$ cat config.mk
export PLATFORM = asap7
export DESIGN_NAME = clkdiv_ctrl
export DESIGN_NICKNAME = d
export VERILOG_FILES = /design/src/rtl/clkdiv_pkg.sv /design/src/rtl/clkdiv_counter.sv /design/src/rtl/clkdiv_ctrl.sv
export SDC_FILE = /design/constraint.sdc
export NUM_CORES = 1
export LEC_CHECK = 0
export BUFFER_PORTS_ARGS = -buffer_cell BUFx2_ASAP7_75t_R
export CELL_PAD_IN_SITES_DETAIL_PLACEMENT = 0
export CELL_PAD_IN_SITES_GLOBAL_PLACEMENT = 2
export CORE_ASPECT_RATIO = 1.75
export CORE_UTILIZATION = 41
export CORNER = WC
export CTS_BUF_LIST = BUFx8_ASAP7_75t_R
export DETAILED_ROUTE_END_ITERATION = 8
export GPL_TIMING_DRIVEN = 0
export MAX_ROUTING_LAYER = M5
export PLACE_DENSITY_LB_ADDON = 0.1
export SLEW_MARGIN = 20
export SYNTH_ARGS = -nofsm -noshare
export SYNTH_HDL_FRONTEND = slang
export SYNTH_SLANG_ARGS = --single-unit
$ cat constraint.sdc
# times in ps, capacitances in fF
create_clock -name clk_in -period 430 [get_ports clk_in]
set_input_delay 64.5 -clock clk_in [delete_from_list [all_inputs] [get_ports clk_in]]
set_output_delay 64.5 -clock clk_in [all_outputs]
set_load 1 [all_outputs]
$ cat src/rtl/clkdiv_pkg.sv
// clkdiv_pkg: shared types and divisor table for the clock divider.
// Optional macro CLKDIV_TICK_EN adds the tick strobe port.
package clkdiv_pkg;

  localparam int CNT_W = 7;

  typedef enum logic [1:0] {
    SEL_DIV2   = 2'b00,
    SEL_DIV3   = 2'b01,
    SEL_DIV10  = 2'b10,
    SEL_DIV100 = 2'b11
  } sel_e;

  typedef enum logic {
    RUN  = 1'b0,
    PEND = 1'b1
  } state_e;

  localparam logic [CNT_W-1:0] DIV_TAB [4] = '{
    7'd2, 7'd3, 7'd10, 7'd100
  };

  function automatic logic [CNT_W-1:0] div_of(input sel_e s);
    return DIV_TAB[s];
  endfunction

endpackage

$ cat src/rtl/clkdiv_counter.sv
// clkdiv_counter: period counter, registered clk_out and tick.
// Macro CLKDIV_TICK_EN enables the tick output.
module clkdiv_counter
  import clkdiv_pkg::*;
(
  input  logic             clk_in,
  input  logic             reset,
  input  logic [CNT_W-1:0] n,
  input  logic             load,
  output logic             boundary,
  output logic             clk_out
`ifdef CLKDIV_TICK_EN
  ,
  output logic             tick
`endif
);

  logic [CNT_W-1:0] cnt;
  logic [CNT_W-1:0] cnt_nxt;
  logic [CNT_W-1:0] h;
  logic             live;
  logic             co_nxt;

  assign h        = n >> 1;
  assign boundary = live && (cnt == n - 7'd1);

  // next count; first edge after reset holds 0 so a period starts high
  always_comb begin
    cnt_nxt = cnt + 7'd1;
    if (!live || load || boundary) cnt_nxt = '0;
    co_nxt = (cnt_nxt < h);
  end

  // counter and output flop
  always_ff @(posedge clk_in or negedge reset) begin
    if (!reset) begin
      cnt     <= '0;
      clk_out <= 1'b0;
      live    <= 1'b0;
    end else begin
      cnt     <= cnt_nxt;
      clk_out <= co_nxt;
      live    <= 1'b1;
    end
  end

`ifdef CLKDIV_TICK_EN
  // strobe coincident with each clk_out rise
  always_ff @(posedge clk_in or negedge reset) begin
    if (!reset) tick <= 1'b0;
    else        tick <= co_nxt & ~clk_out;
  end
`endif

endmodule

$ cat src/rtl/clkdiv_ctrl.sv
// clkdiv_ctrl: ratio-change FSM and request/ack handshake.
// Macro CLKDIV_TICK_EN adds the tick output.
module clkdiv_ctrl
  import clkdiv_pkg::*;
(
  input  logic       clk_in,
  input  logic       reset,
  input  logic       sel_req,
  input  logic [1:0] sel,
  output logic       sel_ack,
  output logic       busy,
  output logic [1:0] cur_sel,
  output logic       clk_out
`ifdef CLKDIV_TICK_EN
  ,
  output logic       tick
`endif
);

  state_e state;
  sel_e   pend_sel;
  sel_e   cur;
  logic   boundary;
  logic   load;

  assign load    = (state == PEND) && boundary;
  assign cur_sel = cur;

  clkdiv_counter u_cnt (
    .clk_in   (clk_in),
    .reset    (reset),
    .n        (div_of(cur)),
    .load     (load),
    .boundary (boundary),
    .clk_out  (clk_out)
`ifdef CLKDIV_TICK_EN
    ,
    .tick     (tick)
`endif
  );

  // accept a request in RUN, apply it at the next period boundary
  always_ff @(posedge clk_in or negedge reset) begin
    if (!reset) begin
      state    <= RUN;
      pend_sel <= SEL_DIV2;
      cur      <= SEL_DIV2;
      busy     <= 1'b0;
      sel_ack  <= 1'b0;
    end else begin
      sel_ack <= 1'b0;
      unique case (state)
        RUN: begin
          if (sel_req) begin
            pend_sel <= sel_e'(sel);
            busy     <= 1'b1;
            state    <= PEND;
          end
        end
        PEND: begin
          if (boundary) begin
            cur     <= pend_sel;
            sel_ack <= 1'b1;
            busy    <= 1'b0;
            state   <= RUN;
          end
        end
        default: state <= RUN;
      endcase
    end
  end

endmodule

Yosys cells after proc, flatten, opt, wreduce, memory -nomap -nowiden
Index checks and enable logic that the tools add are counted.
Widths: inputs -> output; s select.
Storage, ports and cells
  register bits after elaboration: 16
  latch bits: 0
  bits in writable memories: 0
  memory bits (read-only): 0
  input port bits: 5
  output and inout port bits: 5
  word-level logic and storage cells: 37
  memories kept: 0
Cells by class
  add/sub/neg operators: 2
  $mul: 0
  divide/modulo/power cells: 0
  $lt $le $gt $ge: 2
  equality and inequality tests: 3
  shifts and indexed selects: 0
  muxes and demuxes: 12
  bitwise logic cells: 2
  reduce and logical (&&, ||, !) cells: 8
Operators with widths (number)
  $mux 7: 3
  $bmux 7 s2: 1
  $add 7x1->7 const B: 1
  $eq 7x7->1: 1
  $lt 7x6->1: 1
  $sub 7x1->7 const B: 1
  $mux 1: 6
  $reduce_and 2->1: 3
  $pmux 1 s2: 2
  $ge 3x3->1 const B: 1
  $not 2->3: 1
  $logic_and 1x1->1: 2
  $logic_or 1x1->1: 2
  $ne 2x1->1 const B: 1
  $ne 2x2->1 const B: 1
  $logic_not 1->1: 1
  $not 1->1: 1

Depth between registers and ports, before layout
Gate-level depths: netlist of the first run.
  depth in word-level cells: 12
  depth in mapped cells: 8
  mapped depth without buffers: 6

Cells and area by module
Synthesis of the first run repeated with hierarchy kept, for this count alone.
Unflattened totals
  cells, all modules: 106
  area total of the unflattened synthesis: 15.557 µm²
Modules (own cells, without submodules)
  clkdiv_counter: times used 1, cells each 74, area an instance 10.833 µm², seq. area each 3.412 µm²
  clkdiv_ctrl: times used 1, cells each 32, area an instance 4.724 µm², seq. area each 2.654 µm²

Worst setup path before layout of the first run
OpenSTA, ideal clock, no wires.
  path type: reg2reg
  start point: register cur[1] (netlist: cur_sel[1])
  end point: register u_cnt.cnt[3]
  setup time: 35.3 ps
  data arrival time: 361.5 ps
  data required time: 394.7 ps
  path slack: 33.2 ps
  cell stages (with the launch flop): 8
  path buffers: 1
  clock period less this slack: 396.8 ps
  cell sequence: DFFASRHQNx1 > INVx2 > AOI22x1 > OA211x2 > OA211x2 > BUFx6f > NOR2x2 > AND3x2
Between the ends
  longest elaborated chain between the ends: 11
RTL lines
  start: declaration: line clkdiv_ctrl.sv:22  | sel_e cur;
  start signal: assignment: line clkdiv_ctrl.sv:62  | cur <= pend_sel;
  $not 2->3 (implied by the code) (*): line clkdiv_pkg.sv:24  | return DIV_TAB[s];
  $bmux 7 s2 (*): line clkdiv_pkg.sv:24
  $mux 7 (implied by the code) (*) (2 in a row): line clkdiv_pkg.sv:24
  $sub 7x1->7 (*): line clkdiv_counter.sv:25  | assign boundary = live && (cnt == n - 7'd1);
  $eq 7x7->1 (*): line clkdiv_counter.sv:25
  $logic_and 1x1->1 (*): line clkdiv_counter.sv:25
  $logic_and 1x1->1: line clkdiv_ctrl.sv:26  | assign load = (state == PEND) && boundary;
  $logic_or 1x1->1: line clkdiv_counter.sv:30  | if (!live || load || boundary) cnt_nxt = '0;
  $logic_or 1x1->1 (*): line clkdiv_counter.sv:30
  $mux 7 (*): line clkdiv_counter.sv:30
  net u_cnt.cnt_nxt[3]: line clkdiv_counter.sv:19  | logic [CNT_W-1:0] cnt_nxt;
  end signal: assignment: line clkdiv_counter.sv:41  | cnt <= cnt_nxt;
  end: declaration: line clkdiv_counter.sv:18  | logic [CNT_W-1:0] cnt;
Mark *: on every way through the listed nets, which the timed path passes. The rest lies on a longest branch. The select of a mux whose other input is x is not followed.
A chain may end at the register's enable or synchronous reset.

Worst setup path after layout of the first run
  start point: register cur[1] (netlist: cur_sel[1])
  end point: register u_cnt.cnt[5]
The elaborated chain is that of the path after synthesis.

==> run_results.csv, run 1 <==
group,metric,value,unit
grt,grt_pass1_wl,327,µm
placement,place_hpwl,156,µm
flow_run,maxCapViolations,0,
pwr,power_density,10000,nW/µm²
detailed_routing,drc,0,
cts,root_buffer,"BUFx8",
cells_and_area,fillers,177,
logic_synthesis,synthDistinctLibCells,29,
cts,cts_tree,"built",
setup_path,slowest_delay,114,ps
floorplanning,die_w,6.23,µm
min_path,min_path_type,"in -> async",
logic_synthesis,synth_compound_area_share,14.9,%
setup_path,cp_top_family,"compound AO/OA/AOI/OAI gates",
pwr,clockPowerShare,21.4,%
cells_and_area,utilization,54.7,%
setup_path,cp_common_cell,"OA211x2",
sta,finalCritPeriodShare,96.7,%
cells_and_area,synthToLayoutAreaGrowth,29.5,%
pwr,pwr-share-seq,30.4,%
sta,slew_headroom,66.3,%
pwr,p_sw_share,31.8,%
cts,clk_pin_slew,20,ps
logic_synthesis,synthCells,86,
logic_synthesis,syn_area_per_cell,0.149,µm²
sta,layout_min_cycle_time,416,ps
logic_synthesis,ys.flop_type,"DFFASRHQNx1",
setup_path,cp_num_cells,7,
sta,fin_tns_setup,0,ps
detailed_routing,dr_wl_m3,111,µm
floorplanning,rows,27,
detailed_routing,drt_iter0_markers,10,
cells_and_area,antenna_cells,0,
sta,worst_pin_slew,108,ps
outcome,status,"finished, final reports clean",
cts,worstSkewPairLatency,62,ps
pwr,power.leakage,163,nW
detailed_routing,wl,198,µm
floorplanning,dieArea,58.5,µm²
logic_synthesis,synth_xor_xnor_area_share,5.12,%
detailed_routing,num_vias,804,
pwr,switchingPower,0.0529,mW
grt,grt_max_degree,17,
cts,clk_path_buf_depth,2,
setup_path,arrival,449,ps
logic_synthesis,synthAdderAreaFrac,0,%
pwr,p_int,0.113,mW
logic_synthesis,synth_comb_area_leader,"simple AND/OR/NAND/NOR gates",
logic_synthesis,yosys.area.top_type,"DFFASRHQNx1",
logic_synthesis,synth.area.top_cells,"DFFASRHQNx1 (47%), BUFx6f (4.6%), AO21x1 (4.1%)",
logic_synthesis,synth.most_common_cell,"DFFASRHQNx1",
setup_path,cp-start-kind,"flip-flop",
cells_and_area,nets,123,
sta,slew_viol_final,0,
cts,clock_sinks,16,
setup_path,cp_max_fo,7,
sta,fmax,2400,MHz
sta,setup-violations-final,0,
cts,cts_resized,0,
pwr,peakVddDrop,3.43,mV
detailed_routing,wl_m4,6,µm
cells_and_area,multi_input_area,5.35,µm²
placement,placement.io_buffers,9,
setup_path,worstPathCellList,"INVx2 -> AOI22x1 -> OA211x2 -> OA211x2 -> BUFx6f -> NOR2x2 -> AND3x2",
cells_and_area,regArea,6.07,µm²
sta,fin_hold_ws,12.9,ps
logic_synthesis,yosys_register_bits,16,
detailed_routing,routedWlPerCell,1.16,µm
detailed_routing,dr.pass1.iters,2,
placement,place_congestion,0.538,
setup_path,worstPathRequired,463,ps
detailed_routing,m2Wirelength,73,µm
detailed_routing,drtAntennaViolNets,0,
floorplanning,start_util,42.3,%
floorplanning,die_h,9.40,µm
sta,rsz0062_at_grt,"no",
pwr,p_comb_share,48.3,%
setup_path,reg2regPathDepth,7,
logic_synthesis,synth-simple-area-share,21.7,%
floorplanning,core-area,30.3,µm²
grt,gr-total-overflow,0,
logic_synthesis,async_flop_share,100,%
logic_synthesis,yosys_warnings,1,
cts,numCtsBuffers,3,
cells_and_area,final_layout_size_suffix_gt1_share,35.9,%
setup_path,endpoint_kind,"flip-flop",
setup_path,critPathBufInv,2,
grt,grt_pass1_vias,781,
cts,htreeDepth,1,
logic_synthesis,synth_top_area_share,47.3,%
logic_synthesis,yosysSeqAreaShare,47.3,%
floorplanning,ioPinCount,10,
detailed_routing,vias_per_cell,4.70,
sta,clock-skew-final,2.46,ps
logic_synthesis,synthTopCellsByCount,"DFFASRHQNx1 (16), INVx1 (11), AO21x1 (6)",
setup_path,slowest_stage,"DFFASRHQNx1",
sta,hold_viol_final,0,
logic_synthesis,synth_area,12.8,µm²
grt,grt.total_usage,5.98,%
cts,cts_hold_buf,0,
setup_path,worstSetupPathType,"reg -> reg",
[cell families (layout without fill, tap and decap cells)]
kind of cell / count (synthesis) / in the layout
and+or+nand+nor: 28 / 28
xor gates and xnor gates: 4 / 4
DFF: 16 / 16
buffers and inverters: 19 / 34
AOI/OAI and AO/OA: 18 / 18
other: 1 / 17
[per-layer routing]
metal | part of all wire (%) | global-route usage (%) | vias up
M4 | 3.0 | 1.39 | 11
M3 | 56 | 10.1 | 15
M6 | 0 | - | 0
M1 | - | - | 325
M5 | 3.5 | 2.00 | 0
M2 | 37 | 8.68 | 453
M7 | 0 | - | -
[path summary, 6_finish.rpt]
check,slack [ps],from,end
max,14,cur_sel[1],u_cnt.cnt[5]
min reg2reg,103,busy,busy
max in group asynchronous,391,reset,cur_sel[1]
max reg2reg,14,cur_sel[1],u_cnt.cnt[5]
min,13,reset,u_cnt.live
min in group clk_in,34,sel[0],pend_sel[0]
[cells in the final DEF, fill, tap and decap left out, types with 2 or more instances in the layout]
| cell type | count |
|---|---|
| BUFx6f | 4 |
| OR4x1 | 2 |
| OA211x2 | 2 |
| OAI21x1 | 3 |
| BUFx8 | 4 |
| OR3x1 | 2 |
| OA21x2 | 4 |
| DFFASRHQNx1 | 16 |
| BUFx2 | 11 |
| TIEHIx1 | 17 |
| NAND2x1 | 3 |
| AND3x1 | 4 |
| INVx1 | 11 |
| INVx2 | 2 |
| NOR2x1 | 2 |
| AO21x1 | 6 |
| AND3x2 | 3 |
| AND2x2 | 5 |
| XOR2x2 | 2 |
| AND4x1 | 3 |
[cell type report]
class / count / area share (%)
inverter: 14 / 4.13
timing repair buffer: 11 / 4.83
clock buffer: 4 / 4.22
tie: 17 / 4.48
tap: 54 / 9.49
multi-input combinational: 50 / 32.2
sequential: 16 / 36.6
buffer: 5 / 4.04
[power groups by stage]
| stage | sequential, mW | combinational, mW | clock, mW |
|---|---|---|---|
| 3_3_place_gp | 0.0515 | 0.0793 | 0 |
| 6_report | 0.0506 | 0.0804 | 0.0356 |
| 2_1_floorplan | 0.0508 | 0.0682 | 0 |
| 5_1_grt | 0.0511 | 0.0848 | 0.0372 |
| 3_5_place_dp | 0.0517 | 0.0798 | 0 |
| 4_1_cts | 0.0511 | 0.0800 | 0.0362 |
[state kept, by name, summed over array words and instances, names as in the netlist]
register and flops:
u_cnt.clk_out 1, pend_sel 2, state 1, sel_ack 1, cur_sel 2, busy 1, u_cnt.live 1, u_cnt.cnt 7
[per-stage QoR]
stage	setup slack, ps	total power, mW	area (µm²)	std cells
floorplan	33.2	0.119	13.5	102
global placement	11.6	0.131	15.7	165
detailed placement	12.8	0.131	15.7	165
CTS	12.4	0.167	16.4	169
global route	0.116	0.173	16.6	171
finish	14.0	0.166	16.6	171
[repair_timing]
action	4_1_cts	5_1_grt
setup buffers	0	2
setup endpoints to repair	0	1
endpoints found under the hold margin	0	0
Power figures use the tool's default switching activity.
==> inputs of run 2 (changes only) <==
BUFFER_PORTS_ARGS = not set   (was -buffer_cell BUFx2_ASAP7_75t_R)
CORE_UTILIZATION = 44   (was 41)
DONT_BUFFER_PORTS = 1   (was not set)
==> run 2 against run 1 <==
Compared with the run above:
- utilization rose by 1.1 points
- flip-flop and latch count did not move
- global-route usage about the same
- register-to-register slack got worse by 4 ps
- worst setup slack got worse by 3.8 ps
- wire length fell by 7.6%
- highest routed layer unchanged
- die area fell by 5.0%
- clock-buffer cell count stayed put
- non-clock buffer count fell by 9
- via count is 6.0% lower
==> run_results.csv, run 2 (synthesis results as in run 1) <==
group,metric,value,unit
grt,grt_pass1_wl,314,µm
sta,fin_tns_setup,0,ps
sta,rsz0062_at_grt,"no",
cts,worstSkewPairLatency,62,ps
setup_path,arrival,452,ps
grt,grt_pass1_vias,739,
setup_path,cp_max_fo,7,
sta,clock-skew-final,2.91,ps
pwr,peakVddDrop,2.77,mV
cells_and_area,final_layout_size_suffix_gt1_share,30.6,%
cts,numCtsBuffers,3,
sta,worst_pin_slew,109,ps
detailed_routing,m2Wirelength,68,µm
setup_path,worstPathRequired,462,ps
placement,place_hpwl,137,µm
setup_path,endpoint_kind,"flip-flop",
cells_and_area,largest_register_ffs,7,
detailed_routing,drc,0,
floorplanning,dieArea,55.5,µm²
cells_and_area,top_register,"u_cnt.cnt",
sta,finalCritPeriodShare,97.6,%
sta,layout_min_cycle_time,420,ps
setup_path,worstPathCellList,"BUFx2 -> AO21x1 -> AO21x1 -> OA211x2 -> BUFx6f -> NOR2x2 -> AND3x2",
detailed_routing,vias_per_cell,4.73,
sta,hold_viol_final,0,
sta,slew_viol_final,0,
sta,slew_headroom,66.0,%
floorplanning,ioPinCount,10,
setup_path,cp-start-kind,"flip-flop",
floorplanning,start_util,45.1,%
cts,cts_tree,"built",
sta,fmax,2380,MHz
cts,cts_resized,0,
cts,clk_path_buf_depth,2,
floorplanning,die_w,6.08,µm
cts,clock_sinks,16,
min_path,min_path_type,"in -> reg",
detailed_routing,drtAntennaViolNets,0,
grt,grt_max_degree,17,
detailed_routing,dr.pass1.iters,2,
floorplanning,core-area,28.4,µm²
cells_and_area,final_common_cell,"TIEHIx1",
cts,root_buffer,"BUFx8",
cells_and_area,final_cell_mix,"TIEHIx1 (17), DFFASRHQNx1 (16), INVx1 (11)",
cts,htreeDepth,1,
detailed_routing,wl,183,µm
placement,placement.io_buffers,0,
detailed_routing,num_vias,756,
setup_path,worstSetupPathType,"reg -> reg",
setup_path,slowest_stage,"DFFASRHQNx1",
cells_and_area,antenna_cells,0,
sta,setup-violations-final,0,
placement,place_congestion,0.520,
flow_run,maxCapViolations,0,
cells_and_area,final_area,15.9,µm²
cells_and_area,synthToLayoutAreaGrowth,23.9,%
detailed_routing,wl_m4,13,µm
cells_and_area,fillers,164,
pwr,power_density,10200,nW/µm²
setup_path,slowest_delay,111,ps
cells_and_area,nets,114,
placement,dp.cells,154,
detailed_routing,drt_iter0_markers,16,
detailed_routing,routedWlPerCell,1.14,µm
detailed_routing,dr_wl_m3,93,µm
cts,clk_pin_slew,21,ps
grt,gr-total-overflow,0,
grt,grt.total_usage,5.97,%
floorplanning,die_h,9.14,µm
cells_and_area,stdcell_count,160,
floorplanning,rows,26,
pwr,power.leakage,152,nW
placement,placed_cell_area,15.0,µm²
setup_path,cp_common_cell,"AO21x1",
outcome,status,"finished, final reports clean",
## run 2: worst paths after layout
| check | slack [ps] | endpoint | cells after the start | from |
|---|---|---|---|---|
| hold reg to reg | 106 | u_cnt.cnt[6] | 1 | u_cnt.live |
| max in group asynchronous | 390 | u_cnt.cnt[5] | 1 | reset |
| hold / removal | 6 | pend_sel[0] | 1 | sel[0] |
| min in group asynchronous | 11 | sel_ack | 1 | reset |
| setup / recovery | 10 | u_cnt.cnt[2] | 7 | cur_sel[1] |
| setup reg to reg | 10 | u_cnt.cnt[2] | 7 | cur_sel[1] |
## run 2: area by class of cell
class	instances	area, µm²	share of cell area, %
well taps	52	1.52	9.55
flip-flops and latches	16	6.07	38.2
inverters	14	0.685	4.32
multi-input cells	50	5.35	33.7
repair buffers	2	0.146	0.918
tie cells	17	0.744	4.68
plain buffers	5	0.671	4.22
clock buffers	4	0.700	4.41
## run 2: power breakdown
part / internal [mW] / total, mW / switching (mW)
registers: 0.0442 / 0.0505 / 0.00623
logic: 0.0408 / 0.0756 / 0.0347
clock network: 0.0246 / 0.0358 / 0.0111
## run 2: repair_timing
action | CTS | global route
hold buffers | 1 | 0
setup endpoints to repair | 0 | 3
endpoints found under the hold margin | 16 | 0
setup buffers | 0 | 1
## run 2: routing by layer
layer	up-vias	GRT usage, %	part of all wire [%]
M5	0	2.19	3.3
M4	8	1.74	7.1
M7	-	-	0
M6	0	-	0
M1	308	-	-
M3	27	9.10	51
M2	413	9.44	37
## run 2: worst max-delay path, delay by kind of cell (launching register included)
| family | cells | cell delay, ps |
|---|---|---|
| and+or+nand+nor | 2 | 79 |
| buffers and inverters | 2 | 79 |
| DFF | 1 | 111 |
| AOI/OAI and AO/OA | 3 | 118 |
## run 2: metrics by stage
step                      util, %  worst slack (ps)  power (mW)  hold slack (ps)
final                        55.8              10.3       0.162             6.33
after global routing         55.8             0.487       0.168             7.30
after CTS                    55.6              3.31       0.162             7.03
after detailed placement     52.9              5.51       0.125             36.8
after global placement       52.9              4.62       0.125             36.7
after floorplan                 -              33.2       0.119             36.3
==> inputs of run 3 (changes only) <==
CORE_ASPECT_RATIO = not set   (was 1.75)
CORE_UTILIZATION = 47   (was 44)
SETUP_SLACK_MARGIN = 2.0   (was not set)
clock period = 491 ps   (was 430 ps; I/O delays follow)
==> run 3 against run 2 <==
Compared with the run above:
- cell count down 9.4%
- via count up 5.3%
- sequential power down 11%
- wire length up 5.5%
- first-iteration DRC count up 69%
- combinational power down 14%
- largest power group unchanged
==> run_results.csv, run 3 (synthesis results as in run 1) <==
group,metric,value,unit
outcome,status,"finished, final reports clean",
cells_and_area,fillers,145,
setup_path,slowest_delay,116,ps
grt,grt.total_usage,6.67,%
flow_run,maxCapViolations,0,
setup_path,worstPathCellList,"INVx2 -> AOI22x1 -> OA211x2 -> OA211x2 -> BUFx6f -> NOR2x2 -> AND3x2",
cts,cts_tree,"built",
sta,fmax,2350,MHz
cells_and_area,final_cell_mix,"TIEHIx1 (17), DFFASRHQNx1 (16), INVx1 (11)",
setup_path,cp_common_cell,"OA211x2",
sta,hold_viol_final,0,
floorplanning,start_util,48.2,%
detailed_routing,m2Wirelength,79,µm
grt,grt_pass1_wl,329,µm
cells_and_area,multi_input_area,5.35,µm²
cts,clk_pin_slew,20,ps
detailed_routing,drt_iter0_markers,27,
detailed_routing,drc,0,
cells_and_area,top_register,"u_cnt.cnt",
placement,placement.io_buffers,0,
setup_path,critPathBufInv,2,
sta,rsz0062_at_grt,"no",
sta,slew_viol_final,0,
sta,slew_headroom,65.7,%
cts,cts_resized,0,
pwr,power_density,9150,nW/µm²
min_path,min_path_type,"in -> reg",
setup_path,arrival,457,ps
setup_path,cp-start-kind,"flip-flop",
cells_and_area,antenna_cells,0,
floorplanning,rows,19,
floorplanning,die_h,7.22,µm
cells_and_area,final_layout_size_suffix_gt1_share,29.9,%
placement,place_congestion,0.521,
floorplanning,ioPinCount,10,
sta,layout_min_cycle_time,425,ps
floorplanning,dieArea,52.1,µm²
cts,worstSkewPairLatency,61,ps
cts,numCtsBuffers,3,
cts,clock_sinks,16,
detailed_routing,dr.pass1.iters,2,
grt,grt_max_degree,17,
grt,grt_pass1_vias,728,
detailed_routing,routedWlPerCell,1.33,µm
cells_and_area,final_common_cell,"TIEHIx1",
detailed_routing,wl,193,µm
cts,htreeDepth,1,
setup_path,worstSetupPathType,"reg -> reg",
detailed_routing,wl_m4,17,µm
floorplanning,core-area,26.6,µm²
sta,fin_hold_ws,17.0,ps
setup_path,slowest_stage,"DFFASRHQNx1",
detailed_routing,vias_per_cell,5.49,
pwr,peakVddDrop,5.08,mV
detailed_routing,topRoutingLayerUsed,"M5",
setup_path,worstPathRequired,523,ps
cells_and_area,synthToLayoutAreaGrowth,20.1,%
sta,fin_tns_setup,0,ps
detailed_routing,dr_wl_m3,88,µm
pwr,power.leakage,151,nW
pwr,fin_total_pwr,0.141,mW
floorplanning,die_w,7.22,µm
setup_path,cp_top_family,"compound AO/OA/AOI/OAI gates",
sta,setup-violations-final,0,
cells_and_area,regArea,6.07,µm²
setup_path,endpoint_kind,"flip-flop",
placement,place_hpwl,136,µm
setup_path,cp_max_fo,7,
detailed_routing,num_vias,796,
cts,clk_path_buf_depth,2,
cells_and_area,utilization,57.9,%
grt,gr-total-overflow,0,
sta,clock-skew-final,1.95,ps
cells_and_area,nets,113,
detailed_routing,drtAntennaViolNets,0,
sta,worst_pin_slew,110,ps
sta,finalCritPeriodShare,86.5,%
cts,root_buffer,"BUFx8",
cells_and_area,largest_register_ffs,7,
==> run 3: cell types whose count changed in the layout (fill, tap and decap cells not counted), sizes merged <==
cell / change
BUF: -1
==> run 3: final timing paths <==
path	from	end	slack [ps]	cells after the start
worst min register to register	u_cnt.live	u_cnt.cnt[6]	106	1
worst max-delay path	cur_sel[1]	u_cnt.cnt[2]	66	7
min in group asynchronous	reset	cur_sel[0]	23	1
worst max register to register	cur_sel[1]	u_cnt.cnt[2]	66	7
worst min-delay path	sel[0]	pend_sel[0]	17	1
max in group asynchronous	reset	u_cnt.cnt[4]	441	1
==> run 3: worst register-to-register path, stage by stage, from the launching register on <==
cell and delay [ps]:
DFFASRHQNx1 116, INVx2 43, AOI22x1 21, OA211x2 49, OA211x2 51, BUFx6f 34, NOR2x2 31, AND3x2 51
==> run 3: where the power goes <==
part	leakage, nW	switching (mW)	internal, mW
clock	13.2	0.00965	0.0215
combinational	101	0.0298	0.0351
sequential	36.3	0.00597	0.0387
==> run 3: layout make-up <==
type | instances | area share (%)
buffer | 5 | 4.36
clock buffer | 4 | 4.55
inverter | 14 | 4.45
multi-input combinational | 50 | 34.8
sequential | 16 | 39.4
tap | 38 | 7.20
tie | 17 | 4.83
timing repair buffer | 1 | 0.473
==> run 3: through the flow <==
step	instance area (µm²)	cells	worst slack [ps]
2_1_floorplan	13.5	102	94.2
3_3_place_gp	14.6	140	67.0
3_5_place_dp	14.6	140	65.8
4_1_cts	15.4	145	64.8
5_1_grt	15.4	145	53.3
6_report	15.4	145	66.1
==> run 3: metal layers <==
metal | vias up | track usage [%]
M2 | 448 | 11.9
M5 | 0 | 1.93
M4 | 9 | 2.13
M7 | - | -
M3 | 34 | 9.31
M1 | 305 | -
M6 | 0 | -
==> run 3: repair_timing <==
| item | CTS | global route |
|---|---|---|
| endpoints found under the hold margin | 16 | 0 |
| endpoints found under the setup margin | 0 | 0 |
| setup buffers | 0 | 0 |
| hold buffers | 1 | 0 |
